**src/rtl/shift_tx_pkg.sv**
```systemverilog
// -----------------------------------------------------------------------------
// shift_tx_pkg
// Shared types and constants for the two-requester serial transmit scheduler.
//   state_e : FSM encoding (IDLE, SHIFT, PARITY)
//   REQ0/1  : requester id values as driven on sid
// -----------------------------------------------------------------------------
package shift_tx_pkg;

    typedef enum logic [1:0] {
        IDLE   = 2'd0,
        SHIFT  = 2'd1,
        PARITY = 2'd2
    } state_e;

    localparam logic REQ0 = 1'b0;
    localparam logic REQ1 = 1'b1;

endpackage

```
**src/rtl/shift_tx_scheduler_if.sv**
```systemverilog
// -----------------------------------------------------------------------------
// shift_tx_scheduler_if
// Bundle of the two requester handshakes and the serial output side.
//   req0_valid/req0_data/req0_ready : requester 0 valid/ready word channel
//   req1_valid/req1_data/req1_ready : requester 1 valid/ready word channel
//   sdo, sframe, sid, done          : serial line, frame strobe, owner id, end pulse
// Modports: master = producer/sink side, slave = scheduler side.
// -----------------------------------------------------------------------------
interface shift_tx_scheduler_if #(
    parameter int WIDTH = 4
);
    logic             req0_valid;
    logic [WIDTH-1:0] req0_data;
    logic             req0_ready;
    logic             req1_valid;
    logic [WIDTH-1:0] req1_data;
    logic             req1_ready;
    logic             sdo;
    logic             sframe;
    logic             sid;
    logic             done;

    modport master (
        output req0_valid, req0_data, req1_valid, req1_data,
        input  req0_ready, req1_ready, sdo, sframe, sid, done
    );

    modport slave (
        input  req0_valid, req0_data, req1_valid, req1_data,
        output req0_ready, req1_ready, sdo, sframe, sid, done
    );
endinterface

```
**src/rtl/shift_tx_rr_arbiter.sv**
```systemverilog
// -----------------------------------------------------------------------------
// shift_tx_rr_arbiter
// Two-way combinational round-robin grant. The priority pointer is owned by
// the parent; this block only decides who wins this cycle.
//   i_valid[1:0] : requester valids
//   i_prio       : requester id that wins when both are valid
//   o_grant[1:0] : one-hot (or zero) grant vector
//   o_gnt_id     : id of the granted requester (0 when nothing granted)
// -----------------------------------------------------------------------------
module shift_tx_rr_arbiter
    import shift_tx_pkg::*;
(
    input  logic [1:0] i_valid,
    input  logic       i_prio,
    output logic [1:0] o_grant,
    output logic       o_gnt_id
);

    always_comb begin
        o_grant[0] = i_valid[0] & (~i_valid[1] | (i_prio == REQ0));
        o_grant[1] = i_valid[1] & (~i_valid[0] | (i_prio == REQ1));
        o_gnt_id   = o_grant[1] ? REQ1 : REQ0;
    end

endmodule

```
**src/rtl/shift_tx_scheduler.sv**
```systemverilog
// -----------------------------------------------------------------------------
// shift_tx_scheduler
// Round-robin scheduler for two parallel-word requesters feeding one serial
// line. The granted word is loaded into a left-shift register and sent
// MSB-first with a frame strobe and a one-cycle done pulse on the last cycle.
//   clk  : clock, all updates on rising edge
//   rstn : synchronous active-low reset
//   bus  : shift_tx_scheduler_if.slave (requester handshakes + serial outputs)
// Optional build macro SHIFT_TX_PARITY_EN appends an even-parity bit cycle
// after the data bits and moves done onto it.
//
// state  | meaning
// -------+-----------------------------------------------------------
// IDLE   | arbitrate, ready asserted for the winner, load on handshake
// SHIFT  | one data bit per cycle on sdo, counter counts down to 0
// PARITY | (macro only) single cycle carrying the even-parity bit
// -----------------------------------------------------------------------------
module shift_tx_scheduler
    import shift_tx_pkg::*;
#(
    parameter int WIDTH = 4
) (
    input  logic                 clk,
    input  logic                 rstn,
    shift_tx_scheduler_if.slave  bus
);

    localparam int              CW       = $clog2(WIDTH);
    localparam logic [CW-1:0]   CNT_LAST = CW'(WIDTH - 1);
    localparam logic [1:0]      ST_IDLE  = IDLE;
    localparam logic [1:0]      ST_SHIFT = SHIFT;
`ifdef SHIFT_TX_PARITY_EN
    localparam logic [1:0]      ST_PARITY = PARITY;
`endif

    logic [1:0]       r_state;
    logic             r_prio;
    logic [WIDTH-1:0] r_shift;
    logic [CW-1:0]    r_cnt;
    logic             r_sid;
    logic             r_sdo;
    logic             r_sframe;
    logic             r_done;
`ifdef SHIFT_TX_PARITY_EN
    logic             r_par;
`endif

    logic [1:0]       w_grant;
    logic             w_gnt_id;
    logic             w_hs;
    logic [WIDTH-1:0] w_gnt_data;

    shift_tx_rr_arbiter u_arb (
        .i_valid  ({bus.req1_valid, bus.req0_valid}),
        .i_prio   (r_prio),
        .o_grant  (w_grant),
        .o_gnt_id (w_gnt_id)
    );

    // Ready is only offered in IDLE and is gated by rstn so nothing is
    // accepted on a reset edge.
    assign w_hs       = (r_state == ST_IDLE) & rstn & (|w_grant);
    assign w_gnt_data = w_gnt_id ? bus.req1_data : bus.req0_data;

    assign bus.req0_ready = (r_state == ST_IDLE) & rstn & w_grant[0];
    assign bus.req1_ready = (r_state == ST_IDLE) & rstn & w_grant[1];
    assign bus.sdo        = r_sdo;
    assign bus.sframe     = r_sframe;
    assign bus.sid        = r_sid;
    assign bus.done       = r_done;

    always_ff @(posedge clk) begin
        if (!rstn) begin
            r_state  <= ST_IDLE;
            r_prio   <= REQ0;
            r_shift  <= '0;
            r_cnt    <= '0;
            r_sid    <= REQ0;
            r_sdo    <= 1'b0;
            r_sframe <= 1'b0;
            r_done   <= 1'b0;
`ifdef SHIFT_TX_PARITY_EN
            r_par    <= 1'b0;
`endif
        end else begin
            case (r_state)
                ST_IDLE: begin
                    if (w_hs) begin
                        r_shift  <= w_gnt_data;
                        r_cnt    <= CNT_LAST;
                        r_sid    <= w_gnt_id;
                        r_prio   <= ~w_gnt_id;
                        r_state  <= ST_SHIFT;
                        // Output flops lead the shift register by one
                        // cycle so the first bit appears in bit cycle 1.
                        r_sdo    <= w_gnt_data[WIDTH-1];
                        r_sframe <= 1'b1;
                        r_done   <= 1'b0;
`ifdef SHIFT_TX_PARITY_EN
                        r_par    <= ^w_gnt_data;
`endif
                    end
                end
                ST_SHIFT: begin
                    r_shift <= {r_shift[WIDTH-2:0], 1'b0};
                    if (r_cnt == '0) begin
`ifdef SHIFT_TX_PARITY_EN
                        r_state  <= ST_PARITY;
                        r_sdo    <= r_par;
                        r_sframe <= 1'b1;
                        r_done   <= 1'b1;
`else
                        r_state  <= ST_IDLE;
                        r_sdo    <= 1'b0;
                        r_sframe <= 1'b0;
                        r_done   <= 1'b0;
`endif
                    end else begin
                        r_cnt    <= r_cnt - 1'b1;
                        r_sdo    <= r_shift[WIDTH-2];
                        r_sframe <= 1'b1;
`ifdef SHIFT_TX_PARITY_EN
                        r_done   <= 1'b0;
`else
                        // Next cycle is the last data bit.
                        r_done   <= (r_cnt == CW'(1));
`endif
                    end
                end
`ifdef SHIFT_TX_PARITY_EN
                ST_PARITY: begin
                    r_state  <= ST_IDLE;
                    r_sdo    <= 1'b0;
                    r_sframe <= 1'b0;
                    r_done   <= 1'b0;
                end
`endif
                default: begin
                    r_state  <= ST_IDLE;
                    r_sdo    <= 1'b0;
                    r_sframe <= 1'b0;
                    r_done   <= 1'b0;
                end
            endcase
        end
    end

endmodule

```
**src/flat_wrapper.sv**
```systemverilog
// flat-port wrapper written by rule: the top's interface ports become plain ports
module shift_tx_scheduler_flat import shift_tx_pkg::*;
#(
    parameter int WIDTH = 4
)
  (clk, rstn, bus_req0_valid, bus_req0_data, bus_req1_valid, bus_req1_data, bus_req0_ready, bus_req1_ready, bus_sdo, bus_sframe, bus_sid, bus_done);
  shift_tx_scheduler_if #(.WIDTH(WIDTH)) bus_i ();
  input  logic clk;
  input  logic rstn;
  input wire logic [$bits(bus_i.req0_valid)-1:0] bus_req0_valid;
  input wire logic [$bits(bus_i.req0_data)-1:0] bus_req0_data;
  input wire logic [$bits(bus_i.req1_valid)-1:0] bus_req1_valid;
  input wire logic [$bits(bus_i.req1_data)-1:0] bus_req1_data;
  output wire logic [$bits(bus_i.req0_ready)-1:0] bus_req0_ready;
  output wire logic [$bits(bus_i.req1_ready)-1:0] bus_req1_ready;
  output wire logic [$bits(bus_i.sdo)-1:0] bus_sdo;
  output wire logic [$bits(bus_i.sframe)-1:0] bus_sframe;
  output wire logic [$bits(bus_i.sid)-1:0] bus_sid;
  output wire logic [$bits(bus_i.done)-1:0] bus_done;
  assign bus_i.req0_valid = bus_req0_valid;
  assign bus_i.req0_data = bus_req0_data;
  assign bus_i.req1_valid = bus_req1_valid;
  assign bus_i.req1_data = bus_req1_data;
  assign bus_req0_ready = bus_i.req0_ready;
  assign bus_req1_ready = bus_i.req1_ready;
  assign bus_sdo = bus_i.sdo;
  assign bus_sframe = bus_i.sframe;
  assign bus_sid = bus_i.sid;
  assign bus_done = bus_i.done;
  shift_tx_scheduler #(.WIDTH(WIDTH)) u_core (.clk(clk), .rstn(rstn), .bus(bus_i));
endmodule
```
**config.mk**
```make
export PLATFORM = asap7
export DESIGN_NAME = shift_tx_scheduler_flat
export DESIGN_NICKNAME = d
export VERILOG_FILES = /design/src/rtl/shift_tx_pkg.sv /design/src/rtl/shift_tx_scheduler_if.sv /design/src/rtl/shift_tx_rr_arbiter.sv /design/src/rtl/shift_tx_scheduler.sv /design/src/flat_wrapper.sv
export SDC_FILE = /design/constraint.sdc
export NUM_CORES = 1
export LEC_CHECK = 0
export ABC_CLOCK_PERIOD_IN_PS = 183
export BUFFER_PORTS_ARGS = -buffer_cell BUFx4_ASAP7_75t_R
export CORE_ASPECT_RATIO = 0.8
export CORE_UTILIZATION = 30
export CORNER = BC
export DETAILED_ROUTE_END_ITERATION = 8
export PLACE_DENSITY = 0.55
export SYNTH_ARGS = -nofsm -noshare
export SYNTH_HDL_FRONTEND = slang
export SYNTH_SLANG_ARGS = --single-unit
```
**constraint.sdc**
```tcl
# times in ps, capacitances in fF
create_clock -name clk -period 183 [get_ports clk]
set_input_delay 54.9 -clock clk [delete_from_list [all_inputs] [get_ports clk]]
set_output_delay 54.9 -clock clk [all_outputs]
set_load 1 [all_outputs]
```
## Word level (Yosys, flattened, before mapping)

Index checks and enable logic that the tools add are counted.

| word-level totals | value |
|---|---|
| input port bits | 12 |
| output and inout port bits | 6 |
| register bits | 12 |
| word-level logic and storage cells | 53 |

| operators by class | value |
|---|---|
| multiplexer cells | 19 |
| bitwise operators | 12 |
| equal/unequal tests | 5 |
| reduce and logical (&&, ||, !) cells | 8 |
| $add $sub $neg | 1 |

Operators by type and width:

| cell | count |
|---|---|
| $mux 2 | 4 |
| $pmux 2 s2 | 2 |
| $mux 1 | 7 |
| $and 1x1->1 | 6 |
| $pmux 1 s2 | 3 |
| $pmux 3 s2 | 1 |
| $reduce_and 2->1 | 3 |
| $eq 2x1->1 const B | 2 |
| $logic_not 2->1 | 2 |
| $mux 4 | 1 |
| $ne 2x1->1 const B | 2 |
| $not 1->1 | 4 |
| $mux 3 | 1 |
| $reduce_and 3->1 | 1 |
| $ne 2x2->1 const B | 1 |
| $or 1x1->1 | 2 |
| $reduce_bool 2->1 | 1 |
| $reduce_or 2->1 | 1 |
| $sub 2x1->2 const B | 1 |

## Logic depth before layout (Yosys ltp)

Gate-level depths: netlist of the first run.

| depth | value |
|---|---|
| depth after elaboration | 7 |
| mapped depth | 6 |
| mapped depth without buffers | 4 |

## By module

A second synthesis of the first run with hierarchy kept.

| second synthesis, totals | value |
|---|---|
| cell total of the unflattened synthesis | 70 |
| area total of the unflattened synthesis | 8.194 µm² |

Modules (own cells, without submodules):

| module | times used | area each (µm²) | cells each |
|---|---|---|---|
| shift_tx_scheduler | 1 | 7.844 | 66 |
| shift_tx_rr_arbiter | 1 | 0.350 | 4 |

## Least setup slack after synthesis of the first run

No wires, ideal clock.

| path | value |
|---|---|
| kind | input to register |
| start | in rstn |
| end | reg u_core.r_sdo, in the netlist u_core.bus.sdo |
| stages on the path | 6 |
| library setup time | 14.9 ps |
| data arrival time | 154.2 ps |
| setup slack | 13.9 ps |
| buffers on the path | 2 |
| cell sequence | BUFx6f > OA211x2 > BUFx6f > OAI22x1 > OA33x2 > AND2x4 |

| between the ends | value |
|---|---|
| word-level cells in the longest chain between the ends | 3 |

Ends and longest elaborated chain:

| item | line | text |
|---|---|---|
| start: declaration | flat_wrapper.sv:9 | `input logic rstn;` |
| $and 1x1->1 (2 in a row) | shift_tx_scheduler.sv:62 | `assign w_hs = (r_state == ST_IDLE) & rstn & (\|w_grant);` |
| $ne 2x1->1 (no line) | - |  |
| end signal: assignment | shift_tx_scheduler.sv:96 | `r_sdo <= w_gnt_data[WIDTH-1];` |
| end signal: assignment | shift_tx_scheduler.sv:120 | `r_sdo <= r_shift[WIDTH-2];` |
| end: declaration | shift_tx_scheduler.sv:41 | `logic r_sdo;` |

Several ways; a longest one is shown, not always the timed one.
A chain may end at the register's enable or synchronous reset.

## Worst setup path after layout of the first run

| path | value |
|---|---|
| start | reg u_core.r_state[0] |
| end | out bus_req1_ready |

| between the ends | value |
|---|---|
| word-level cells in the longest chain between the ends | 3 |

Ends and longest elaborated chain:

| item | line | text |
|---|---|---|
| start: declaration | shift_tx_scheduler.sv:36 | `logic [1:0] r_state;` |
| start signal: assignment | shift_tx_scheduler.sv:74 | `r_state <= ST_IDLE;` |
| start signal: assignment | shift_tx_scheduler.sv:93 | `r_state <= ST_SHIFT;` |
| start signal: assignment | shift_tx_scheduler.sv:113 | `r_state <= ST_IDLE;` |
| $logic_not 2->1 | shift_tx_scheduler.sv:66 | `assign bus.req1_ready = (r_state == ST_IDLE) & rstn & w_grant[1];` |
| $and 1x1->1 (2 in a row) | shift_tx_scheduler.sv:66 |  |
| end: declaration | flat_wrapper.sv:15 | `output wire logic [$bits(bus_i.req1_ready)-1:0] bus_req1_ready;` |

Every way passes these cells.

==> results of run 1 <==
## per-layer routing
layer / track usage / wire [um] / vias to the layer above
M1: - / - / 297
M2: 0.0952 / 79 / 382
M3: 0.0870 / 83 / 35
M4: 0.0319 / 15 / 12
M5: 0.0172 / 8 / 0
M6: 0 / 0 / 0
M7: 0 / 0 / -
## stage by stage
step	power, mW	utilization	hold slack (ps)	TNS (ps)	setup WS [ps]
after floorplan	0.161	-	43.7	0	13.9
after global placement	0.186	0.434	45.4	-7.48	-6.74
after detailed placement	0.187	0.434	46.0	-8.44	-7.62
after CTS	0.248	0.452	45.4	-8.38	-5.08
after global routing	0.255	0.452	44.6	-16.5	-9.88
final	0.247	0.452	45.8	-8.04	-4.60
## power by group through the flow
stage | Sequential [mW] | Combinational (mW) | Clock [mW]
after floorplan | 0.113 | 0.0486 | 0
after global placement | 0.113 | 0.0730 | 0
after detailed placement | 0.114 | 0.0731 | 0
after CTS | 0.111 | 0.0760 | 0.0618
after global routing | 0.111 | 0.0793 | 0.0649
final | 0.110 | 0.0756 | 0.0611
## cell type report
type,count,area (sq um),share of cell area
tap,34,0.991,0.0804
sequential,11,3.22,0.261
multi-input combinational,43,4.56,0.370
timing repair buffer,27,2.73,0.221
inverter,11,0.539,0.0437
clock buffer,4,0.292,0.0236
## layout by cell type, fill, tap and decap left out
cell,instances
BUFx4,15
INVx1,10
DFFHQNx1,10
BUFx3,9
AO21x1,5
AND3x1,4
OA21x2,4
OA211x2,4
OR3x1,4
BUFx2,4
NAND2x1,3
AND2x2,3
AOI21x1,3
OAI21x1,3
AO32x1,3
AOI211x1,2
BUFx6f,2
OAI22x1,1
AND4x1,1
OA33x2,1
AND2x4,1
INVx5,1
NOR2x1,1
BUFx4f,1
DFFHQNx2,1
## how the worst max path moves through the flow
stage / endpoint / start / cells after the start / slack (ps)
floorplan: u_core.bus.sdo / rstn / 6 / 14
global placement: bus_req1_ready / bus_req0_valid / 5 / -7
detailed placement: bus_req1_ready / bus_req0_valid / 5 / -8
CTS: bus_req1_ready / u_core.r_prio / 4 / -5
global route: bus_req1_ready / u_core.r_prio / 4 / -10
finish: bus_req1_ready / u_core.r_state[0] / 3 / -5
## repair_timing
| item | CTS | global route |
|---|---|---|
| setup buffers | 1 | 0 |
| resized for setup | 6 | 0 |
| pin swaps | 4 | 0 |
| gates cloned | 0 | 0 |
| setup endpoints to repair | 2 | 2 |
| hold buffers | 0 | 0 |
## registers in the layout (all words and copies together), names as in the netlist
register / flops
u_core.bus.sid: 1
u_core.r_state: 1
u_core.r_cnt: 2
u_core.r_prio: 1
u_core.bus.sdo: 1
u_core.bus.sframe: 1
u_core.bus.done: 1
u_core.r_shift: 3
## kinds of logic (layout without fill, tap and decap cells)
| group | Yosys count | after routing | synth area share |
|---|---|---|---|
| flip-flops | 11 | 11 | 0.370 |
| buffers and inverters | 14 | 42 | 0.104 |
| AND/OR/NAND/NOR | 17 | 17 | 0.180 |
| AO/OA/AOI/OAI | 26 | 26 | 0.346 |
## worst register-to-register path: cells and delay by family (launching register included)
family          cells  stage delay [ps]
flops               1               51
buf+inv             2               41
simple gates        1               23
compound gates      2               47
==> summary.txt, run 1 <==
Pwr Density = 20000 nW/um^2
Maxcap violations = 0
Post-DRT Antenna Nets = 0
Final cell count without fillers = 130
DR iter-0 viols = 18
Setup ws final = -4.60 ps
Crit path kind = flip-flop to output port
Critical path buffers and inverters = 2
RSZ-0062 raised after global routing = yes
CTS sink cnt = 11
Final setup viols = 2
Syn nets = 80
Slew Limit Fails = 0
Startpoint types = flip-flop
Post-Route WL = 186 um
CTS tree = built
DR DRC count = 0
Reg clk slew, reported paths = 16 ps
Critical R2R Capture = u_core.bus.done
Int Pwr = 176 uW
Synth area leaders = DFFHQNx1 (37%), OA211x2 (5.4%), AO21x1 (5.0%)
Hold Crit Class = flip-flop to flip-flop
Crit share post-route = 1.03
Worst Path Arrival = 133 ps
Mapped Avg Cell Area = 0.128 sq um
Fin Clk Skew = 1.54 ps
Ant diodes = 0
Row cnt = 17
Initial Util = 0.318
Routability cong. = 0.468
Core Area = 27.3 sq um
Hold path depth = 2
Net Sw Power = 70.8 uW
Synth Register Bits = 11
Synth top area share = 0.370
Nature of the critical path endpoint = output port
Share of layout cells above drive strength 1 = 0.479
DR WL/cell = 1.43 um
Gate Count Post-Synth = 68
Hold Path Sink = u_core.bus.done
Failing checks = negative setup slack
Global-route wire length before repair = 313 um
Logic pwr share = 0.306
Post-DP HPWL = 145 um
Slowest cell delay on critical path = 50 ps
P&R area growth vs syn = 42.2%
Top cells by count, synth = DFFHQNx1 (11), INVx1 (10), AO21x1 (5)
Pre-antenna DRT Iters = 2
PortBufs = 17
Clock share of power = 0.247
Leak = 7.33 nW
Tmin final = 188 ps
Vias per cell = 5.58
Largest net degree at the start of global routing = 9
Die X-Extent = 8.01 um
Register area share after synthesis = 0.370
CP required = 128 ps
Vias = 726
Peak VDD IR = 3.20 mV
CTS max path bufs = 2
Die area = 54.6 sq um
Clock root buffer = BUFx2
H-tree depth = 1
Die Y = 6.81 um
Worst path slowest cell = DFFHQNx2
Worst slew pin tran = 58.1 ps
Global-route usage over all layers = 0.0471
CP top delay family = flip-flops
Sequential share of power = 0.447
YS warnings = 1
Peak Freq = 5.33 GHz
Reg2reg path depth = 5
TritonCTS buffer count = 3
Placed Area = 11.8 sq um
Gr ovfl total = 0
CP Cell Sequence = BUFx6f -> AND3x1 -> BUFx4f
Prevailing post-synth register cell = DFFHQNx1
Fillers = 152
Hold_sp = u_core.bus.done
Largest area contributor in the netlist = DFFHQNx1
Io pins = 18
Placed cell count = 125
Final #Nets = 109
Outcome = complete, but fails checks
CP Max Fanout = 7
Most frequent cell after synthesis = DFFHQNx1
Synthesized area = 8.68 sq um
Clock Latency Late Sink = 30 ps
Ys async rst share = 0
Number of global-route vias before repair = 717
Switching share of power = 0.286
Post-route cell area = 12.3 sq um
R2r setup slk = 12 ps
Distinct cell type count after synthesis = 21
Slew headroom = 0.819
Crit Reg-Reg Startpoint = u_core.r_state[0]
Final-report hold violation count = 0
Note: power is estimated with default switching activity, not from simulation.
==> run 2: changes to the inputs <==
--- a/config.mk
+++ b/config.mk
@@ -5,13 +5,13 @@
 export SDC_FILE = /design/constraint.sdc
 export NUM_CORES = 1
 export LEC_CHECK = 0
-export ABC_CLOCK_PERIOD_IN_PS = 183
+export ABC_CLOCK_PERIOD_IN_PS = 160
 export BUFFER_PORTS_ARGS = -buffer_cell BUFx4_ASAP7_75t_R
 export CORE_ASPECT_RATIO = 0.8
 export CORE_UTILIZATION = 30
 export CORNER = BC
 export DETAILED_ROUTE_END_ITERATION = 8
-export PLACE_DENSITY = 0.55
+export PLACE_DENSITY_LB_ADDON = 0.08
 export SYNTH_ARGS = -nofsm -noshare
 export SYNTH_HDL_FRONTEND = slang
 export SYNTH_SLANG_ARGS = --single-unit
==> constraint.sdc (replaced) <==
# times in ps, capacitances in fF
create_clock -name clk -period 160 [get_ports clk]
set_input_delay 48 -clock clk [delete_from_list [all_inputs] [get_ports clk]]
set_output_delay 48 -clock clk [all_outputs]
set_load 1 [all_outputs]
==> run 2 against run 1 <==
- the run still ends with negative setup slack unresolved
- worst setup slack worse by 21 ps
- cell count up 3.8%
- utilization up 2.0 points
- clock skew down 0.16 ps
- via count down 0.69%
- sequential share of layout area down 1.2 points
- design area up 4.4%
- critical path type unchanged
- sequential power up 15%
- clock-buffer cell count unchanged
- flip-flop and latch count unchanged
- non-clock buffer count up 5
==> summary.txt, run 2 (synthesized netlist as in run 1, its figures left out) <==
Outcome = complete, but fails checks
Failing checks = negative setup slack
Number of global-route vias before repair = 741 (+3.3%)
Final setup viols = 2 (unchanged)
Core Area = 27.3 sq um (unchanged)
CTS sink cnt = 11 (unchanged)
Area of the multi-input gates = 4.56 sq um (unchanged)
Reg2reg path depth = 6 (+1)
Slew Limit Fails = 0 (unchanged)
DR DRC count = 0 (unchanged)
Pre-antenna DRT Iters = 2 (unchanged)
Global-route wire length before repair = 316 um (+0.96%)
Fillers = 148 (-2.6%)
Die area = 54.6 sq um (unchanged)
Post-DRT Antenna Nets = 0 (unchanged)
Net Sw Power = 81.7 uW (+15%)
Reg clk slew, reported paths = 16 ps (about the same)
CP top delay family = simple AND/OR/NAND/NOR gates
Ant diodes = 0 (unchanged)
Int Pwr = 207 uW (+17%)
Worst path slowest cell = DFFHQNx1
CP Cell Sequence = NAND2x1 -> AND2x2 -> AND3x1 -> BUFx4f
RSZ-0062 raised after global routing = yes
Total power = 289 uW (+17%)
Slew headroom = 0.838 (+0.0196)
Nature of the critical path endpoint = output port
DR WL/cell = 1.35 um (-5.8%)
Max reg flops = 3 (unchanged)
Initial Util = 0.318 (unchanged)
DR WL M4 = 11 um (-27%)
Peak VDD IR = 3.41 mV (+6.5%)
H-tree depth = 1 (unchanged)
Worst slew pin tran = 51.8 ps (-6.26 ps)
Io pins = 18 (unchanged)
Critical path buffers and inverters = 1 (-1)
CP Max Fanout = 3 (-4)
Placed Area = 12.3 sq um (+3.9%)
Most common cell after layout, fill and taps aside = BUFx4
Maxcap violations = 0 (unchanged)
PortBufs = 17 (unchanged)
Largest regs = u_core.r_shift (3), u_core.r_cnt (2)
M3 routed WL = 75 um (-9.6%)
Die Y = 6.81 um (unchanged)
Crit share post-route = 1.16
Hold path depth = 3 (+1)
Setup ws final = -25.5 ps (-20.9 ps)
Gr ovfl total = 0 (unchanged)
Hold buffer count at cts = 0 (unchanged)
Post-Route WL = 182 um (-2.2%)
Routability cong. = 0.494 (+5.6%)
Post-DP HPWL = 149 um (+2.9%)
CP required = 112 ps (-16 ps)
Place WS = -19.5 ps (-11.9 ps)
Leak = 7.76 nW (+5.8%)
Final-report hold violation count = 0 (unchanged)
Crit path kind = flip-flop to output port
WL M2 = 82 um (+3.8%)
Final #Nets = 114 (+4.6%)
Clock root buffer = BUFx2
Fin Clk Skew = 1.38 ps (-0.164 ps)
TritonCTS buffer count = 3 (unchanged)
Hold Crit Class = input pin to flip-flop
Stages on worst setup path = 4 (+1)
CTS tree = built
Post-route cell area = 12.9 sq um (+4.4%)
Most frequent cells in the layout = BUFx4 (15), BUFx3 (12), DFFHQNx1 (11), INVx1 (10), AO21x1 (5)
Largest net degree at the start of global routing = 9 (unchanged)
Pwr Density = 22400 nW/um^2 (+12%)
Reg with most FFs = u_core.r_shift
Switching share of power = 0.283 (-0.00324)
Slowest cell delay on critical path = 42 ps (-9 ps)
Global-route usage over all layers = 0.0482 (+0.00112)
Logic pwr share = 0.324 (+0.018)
Peak Freq = 5.39 GHz
Reg area = 3.21 sq um (-0.45%)
Clock share of power = 0.241 (-0.006)
Vias per cell = 5.34 (-4.4%)
Worst Path Arrival = 137 ps (+5 ps)
Vias = 721 (-0.69%)
Die X-Extent = 8.01 um (unchanged)
CTS max path bufs = 2 (unchanged)
Row cnt = 17 (unchanged)
Share of layout cells above drive strength 1 = 0.495 (+0.0159)
Clock Latency Late Sink = 30 ps (about the same)
Tmin final = 185 ps
Sequential share of power = 0.435 (-0.012)
Startpoint types = flip-flop
P&R area growth vs syn = 48.4%
DR iter-0 viols = 18 (unchanged)
[run 2: cell count changes in the layout (fill, tap and decap cells not counted), sizes merged]
cell	before	now
BUF	31	36
[run 2: final timing paths]
check	endpoint	start	slack (ps)
worst max register to register	u_core.r_cnt[0]	u_core.r_state[0]	4
worst min-delay path	u_core.r_shift[0]	bus_req0_data[0]	42
worst max-delay path	bus_req1_ready	u_core.r_prio	-25
worst min register to register	u_core.bus.done	u_core.bus.done	47
[run 2: routing by layer]
layer / track usage / part of all wire
M4: 0.0274 / 0.060
M5: 0.0241 / 0.071
M6: 0 / 0
M7: 0 / 0
M2: 0.0981 / 0.45
M3: 0.0883 / 0.41
[run 2: layout make-up]
cell class              count  area share
multi-input cells          43       0.354
inverters                  11      0.0419
clock buffers               4      0.0227
well taps                  34      0.0770
repair buffers             32       0.255
flip-flops and latches     11       0.249
[run 2: metrics by stage]
stage	utilization	setup TNS, ps	std cells	hold WS (ps)
2_1_floorplan	-	-1.06	68	43.7
3_3_place_gp	0.451	-78.9	129	44.9
3_5_place_dp	0.451	-74.3	129	45.4
4_1_cts	0.467	-37.9	134	41.2
5_1_grt	0.472	-45.4	135	40.8
6_report	0.472	-36.9	135	42.0
[run 2: power by group through the flow]
stage | clock network (mW) | logic (mW) | registers (mW)
global route | 0.0757 | 0.0976 | 0.126
CTS | 0.0719 | 0.0920 | 0.126
detailed placement | 0 | 0.0895 | 0.129
global placement | 0 | 0.0900 | 0.130
finish | 0.0696 | 0.0935 | 0.126
floorplan | 0 | 0.0567 | 0.129
[run 2: worst min-delay path, delay by kind of cell]
family / cells / cell delay (ps)
AOI/OAI and AO/OA: 2 / 20
buffers and inverters: 1 / 16
[run 2: timing repair]
action                     in CTS  in global routing
setup endpoints to repair       3                  3
setup buffers                   1                  2
pin swaps                       4                  5
gates resized for setup         3                  0
==> run 3: changes to the inputs <==
--- a/config.mk
+++ b/config.mk
@@ -12,6 +12,7 @@
 export CORNER = BC
 export DETAILED_ROUTE_END_ITERATION = 8
 export PLACE_DENSITY_LB_ADDON = 0.08
+export SKIP_CTS_REPAIR_TIMING = 1
 export SYNTH_ARGS = -nofsm -noshare
 export SYNTH_HDL_FRONTEND = slang
 export SYNTH_SLANG_ARGS = --single-unit
==> run 3 against run 2 <==
- the run still ends with negative setup slack unresolved
- worst setup slack lost 0.080 ps
- combinational power shrank 1%
- first-iteration DRC count shrank 22%
- worst hold slack worse by 0.083 ps
- maximum frequency about the same
- routed wire length up 0.55%
- clock-buffer cell count unchanged
- critical endpoint unchanged
- highest routed layer unchanged
==> summary.txt, run 3 (synthesized netlist as in run 1, its figures left out) <==
Outcome = complete, but fails checks
Failing checks = negative setup slack
Peak VDD IR = 3.32 mV (-2.6%)
Hold Crit Class = input pin to flip-flop
Routability cong. = 0.494 (unchanged)
Clock root buffer = BUFx2
Crit Reg-Reg Startpoint = u_core.r_state[0]
Clock Latency Late Sink = 30 ps (about the same)
DR WL/cell = 1.36 um (+0.55%)
Place WS = -19.5 ps (unchanged)
Pwr Density = 22400 nW/um^2 (about the same)
Hold Slack = 41.9 ps (-0.0832 ps)
Hold Path Sink = u_core.r_shift[0]
Critical R2R Capture = u_core.bus.done
CTS sink cnt = 11 (unchanged)
Most frequent cells in the layout = BUFx4 (15), BUFx3 (13), DFFHQNx1 (11), INVx1 (10), AO21x1 (5)
CTS tree = built
Io pins = 18 (unchanged)
Number of global-route vias before repair = 737 (-0.54%)
Setup crit start = u_core.r_prio
Total Neg Setup Slack = -37.4 ps (-0.448 ps)
DR iter-0 viols = 14 (-4)
Largest regs = u_core.r_shift (3), u_core.r_cnt (2)
Initial Util = 0.318 (unchanged)
CP required = 112 ps (about the same)
P&R area growth vs syn = 47.7%
Worst Path Arrival = 138 ps (about the same)
CP Cell Sequence = NAND2x1 -> AND2x2 -> AND3x1 -> BUFx4f
Nature of the critical path endpoint = output port
Die Y = 6.81 um (unchanged)
Post-Route WL = 183 um (+0.55%)
Post-DP HPWL = 149 um (unchanged)
Core Area = 27.3 sq um (unchanged)
RSZ-0062 raised after global routing = yes
Hold_sp = bus_req0_data[0]
PortBufs = 17 (unchanged)
Crit path kind = flip-flop to output port
Global-route wire length before repair = 315 um (-0.32%)
Vias per cell = 5.36 (+0.28%)
Largest net degree at the start of global routing = 9 (unchanged)
Share of layout cells above drive strength 1 = 0.495 (unchanged)
Hold path depth = 3 (unchanged)
Fin Clk Skew = 1.52 ps (+0.141 ps)
Slew Limit Fails = 0 (unchanged)
Leak = 7.73 nW (-0.28%)
DR DRC count = 0 (unchanged)
Startpoint types = flip-flop
Die X-Extent = 8.01 um (unchanged)
Slew headroom = 0.840 (+0.00200)
Final #Nets = 114 (unchanged)
TritonCTS buffer count = 3 (unchanged)
Worst path slowest cell = DFFHQNx1
Vias = 723 (+0.28%)
CTS max path bufs = 2 (unchanged)
Setup ws final = -25.6 ps (-0.0799 ps)
R2r setup slk = 4 ps (about the same)
Max reg flops = 3 (unchanged)
CP Max Fanout = 3 (unchanged)
Reg with most FFs = u_core.r_shift
Tmin final = 186 ps (+0.0799 ps)
Slowest cell delay on critical path = 42 ps (about the same)
Global-route usage over all layers = 0.0482 (unchanged)
Final-report hold violation count = 0 (unchanged)
Row cnt = 17 (unchanged)
Reg clk slew, reported paths = 16 ps (about the same)
Gr ovfl total = 0 (unchanged)
Peak Freq = 5.39 GHz (about the same)
Most common cell after layout, fill and taps aside = BUFx4
Worst slew pin tran = 51.2 ps (-0.640 ps)
Final setup viols = 2 (unchanged)
Maxcap violations = 0 (unchanged)
H-tree depth = 1 (unchanged)
Reg2reg path depth = 5 (-1)
Die area = 54.6 sq um (unchanged)
Pre-antenna DRT Iters = 2 (unchanged)
Post-DRT Antenna Nets = 0 (unchanged)
Crit share post-route = 1.16 (about the same)
Ant diodes = 0 (unchanged)
-- run 3: cell types whose count changed in the layout (fill, tap and decap cells not counted) --
| cell | before | now |
|---|---|---|
| BUFx3 | 12 | 13 |
| BUFx6f | 4 | 3 |
-- run 3: worst max-delay path by stage --
stage	slack (ps)	endpoint
6_report	-26	bus_req1_ready
5_1_grt	-30	bus_req1_ready
4_1_cts	-32	bus_req1_ready
3_5_place_dp	-20	bus_req1_ready
3_3_place_gp	-20	bus_req1_ready
2_1_floorplan	-1	u_core.bus.sdo
-- run 3: critical path, delay by kind of cell (launching register included) --
family	cells	cell delay, ps
AND/OR/NAND/NOR	3	52
flip-flops	1	42
buffers and inverters	1	13
-- run 3: final cells by class --
class	instances	area, sq um
clock buffer	4	0.292
fill	143	14.4
inverter	11	0.539
multi-input combinational	43	4.56
sequential	11	3.21
tap	34	0.991
timing repair buffer	32	3.22
-- run 3: through the flow --
stage | instance area (sq um) | cells | total power, mW | utilization
4_1_cts | 12.6 | 133 | 0.288 | 0.461
6_report | 12.8 | 135 | 0.287 | 0.470
5_1_grt | 12.8 | 135 | 0.298 | 0.470
2_1_floorplan | 8.79 | 68 | 0.186 | -
3_5_place_dp | 12.3 | 129 | 0.219 | 0.451
3_3_place_gp | 12.3 | 129 | 0.219 | 0.451
-- run 3: metal layers --
| layer | part of all wire | routed length (um) | GRT usage | vias to the layer above |
|---|---|---|---|---|
| M1 | - | - | - | 307 |
| M2 | 0.44 | 81 | 0.0988 | 364 |
| M3 | 0.41 | 75 | 0.0877 | 37 |
| M4 | 0.071 | 13 | 0.0274 | 15 |
| M5 | 0.071 | 13 | 0.0241 | 0 |
| M6 | 0 | 0 | 0 | 0 |
| M7 | 0 | 0 | 0 | - |
-- run 3: report_power, final --
group,switching [mW],leakage (nW),internal (mW)
sequential,0.00805,1.77,0.118
clock,0.0361,0.174,0.0332
combinational,0.0371,5.79,0.0553
total,0.0813,7.73,0.206
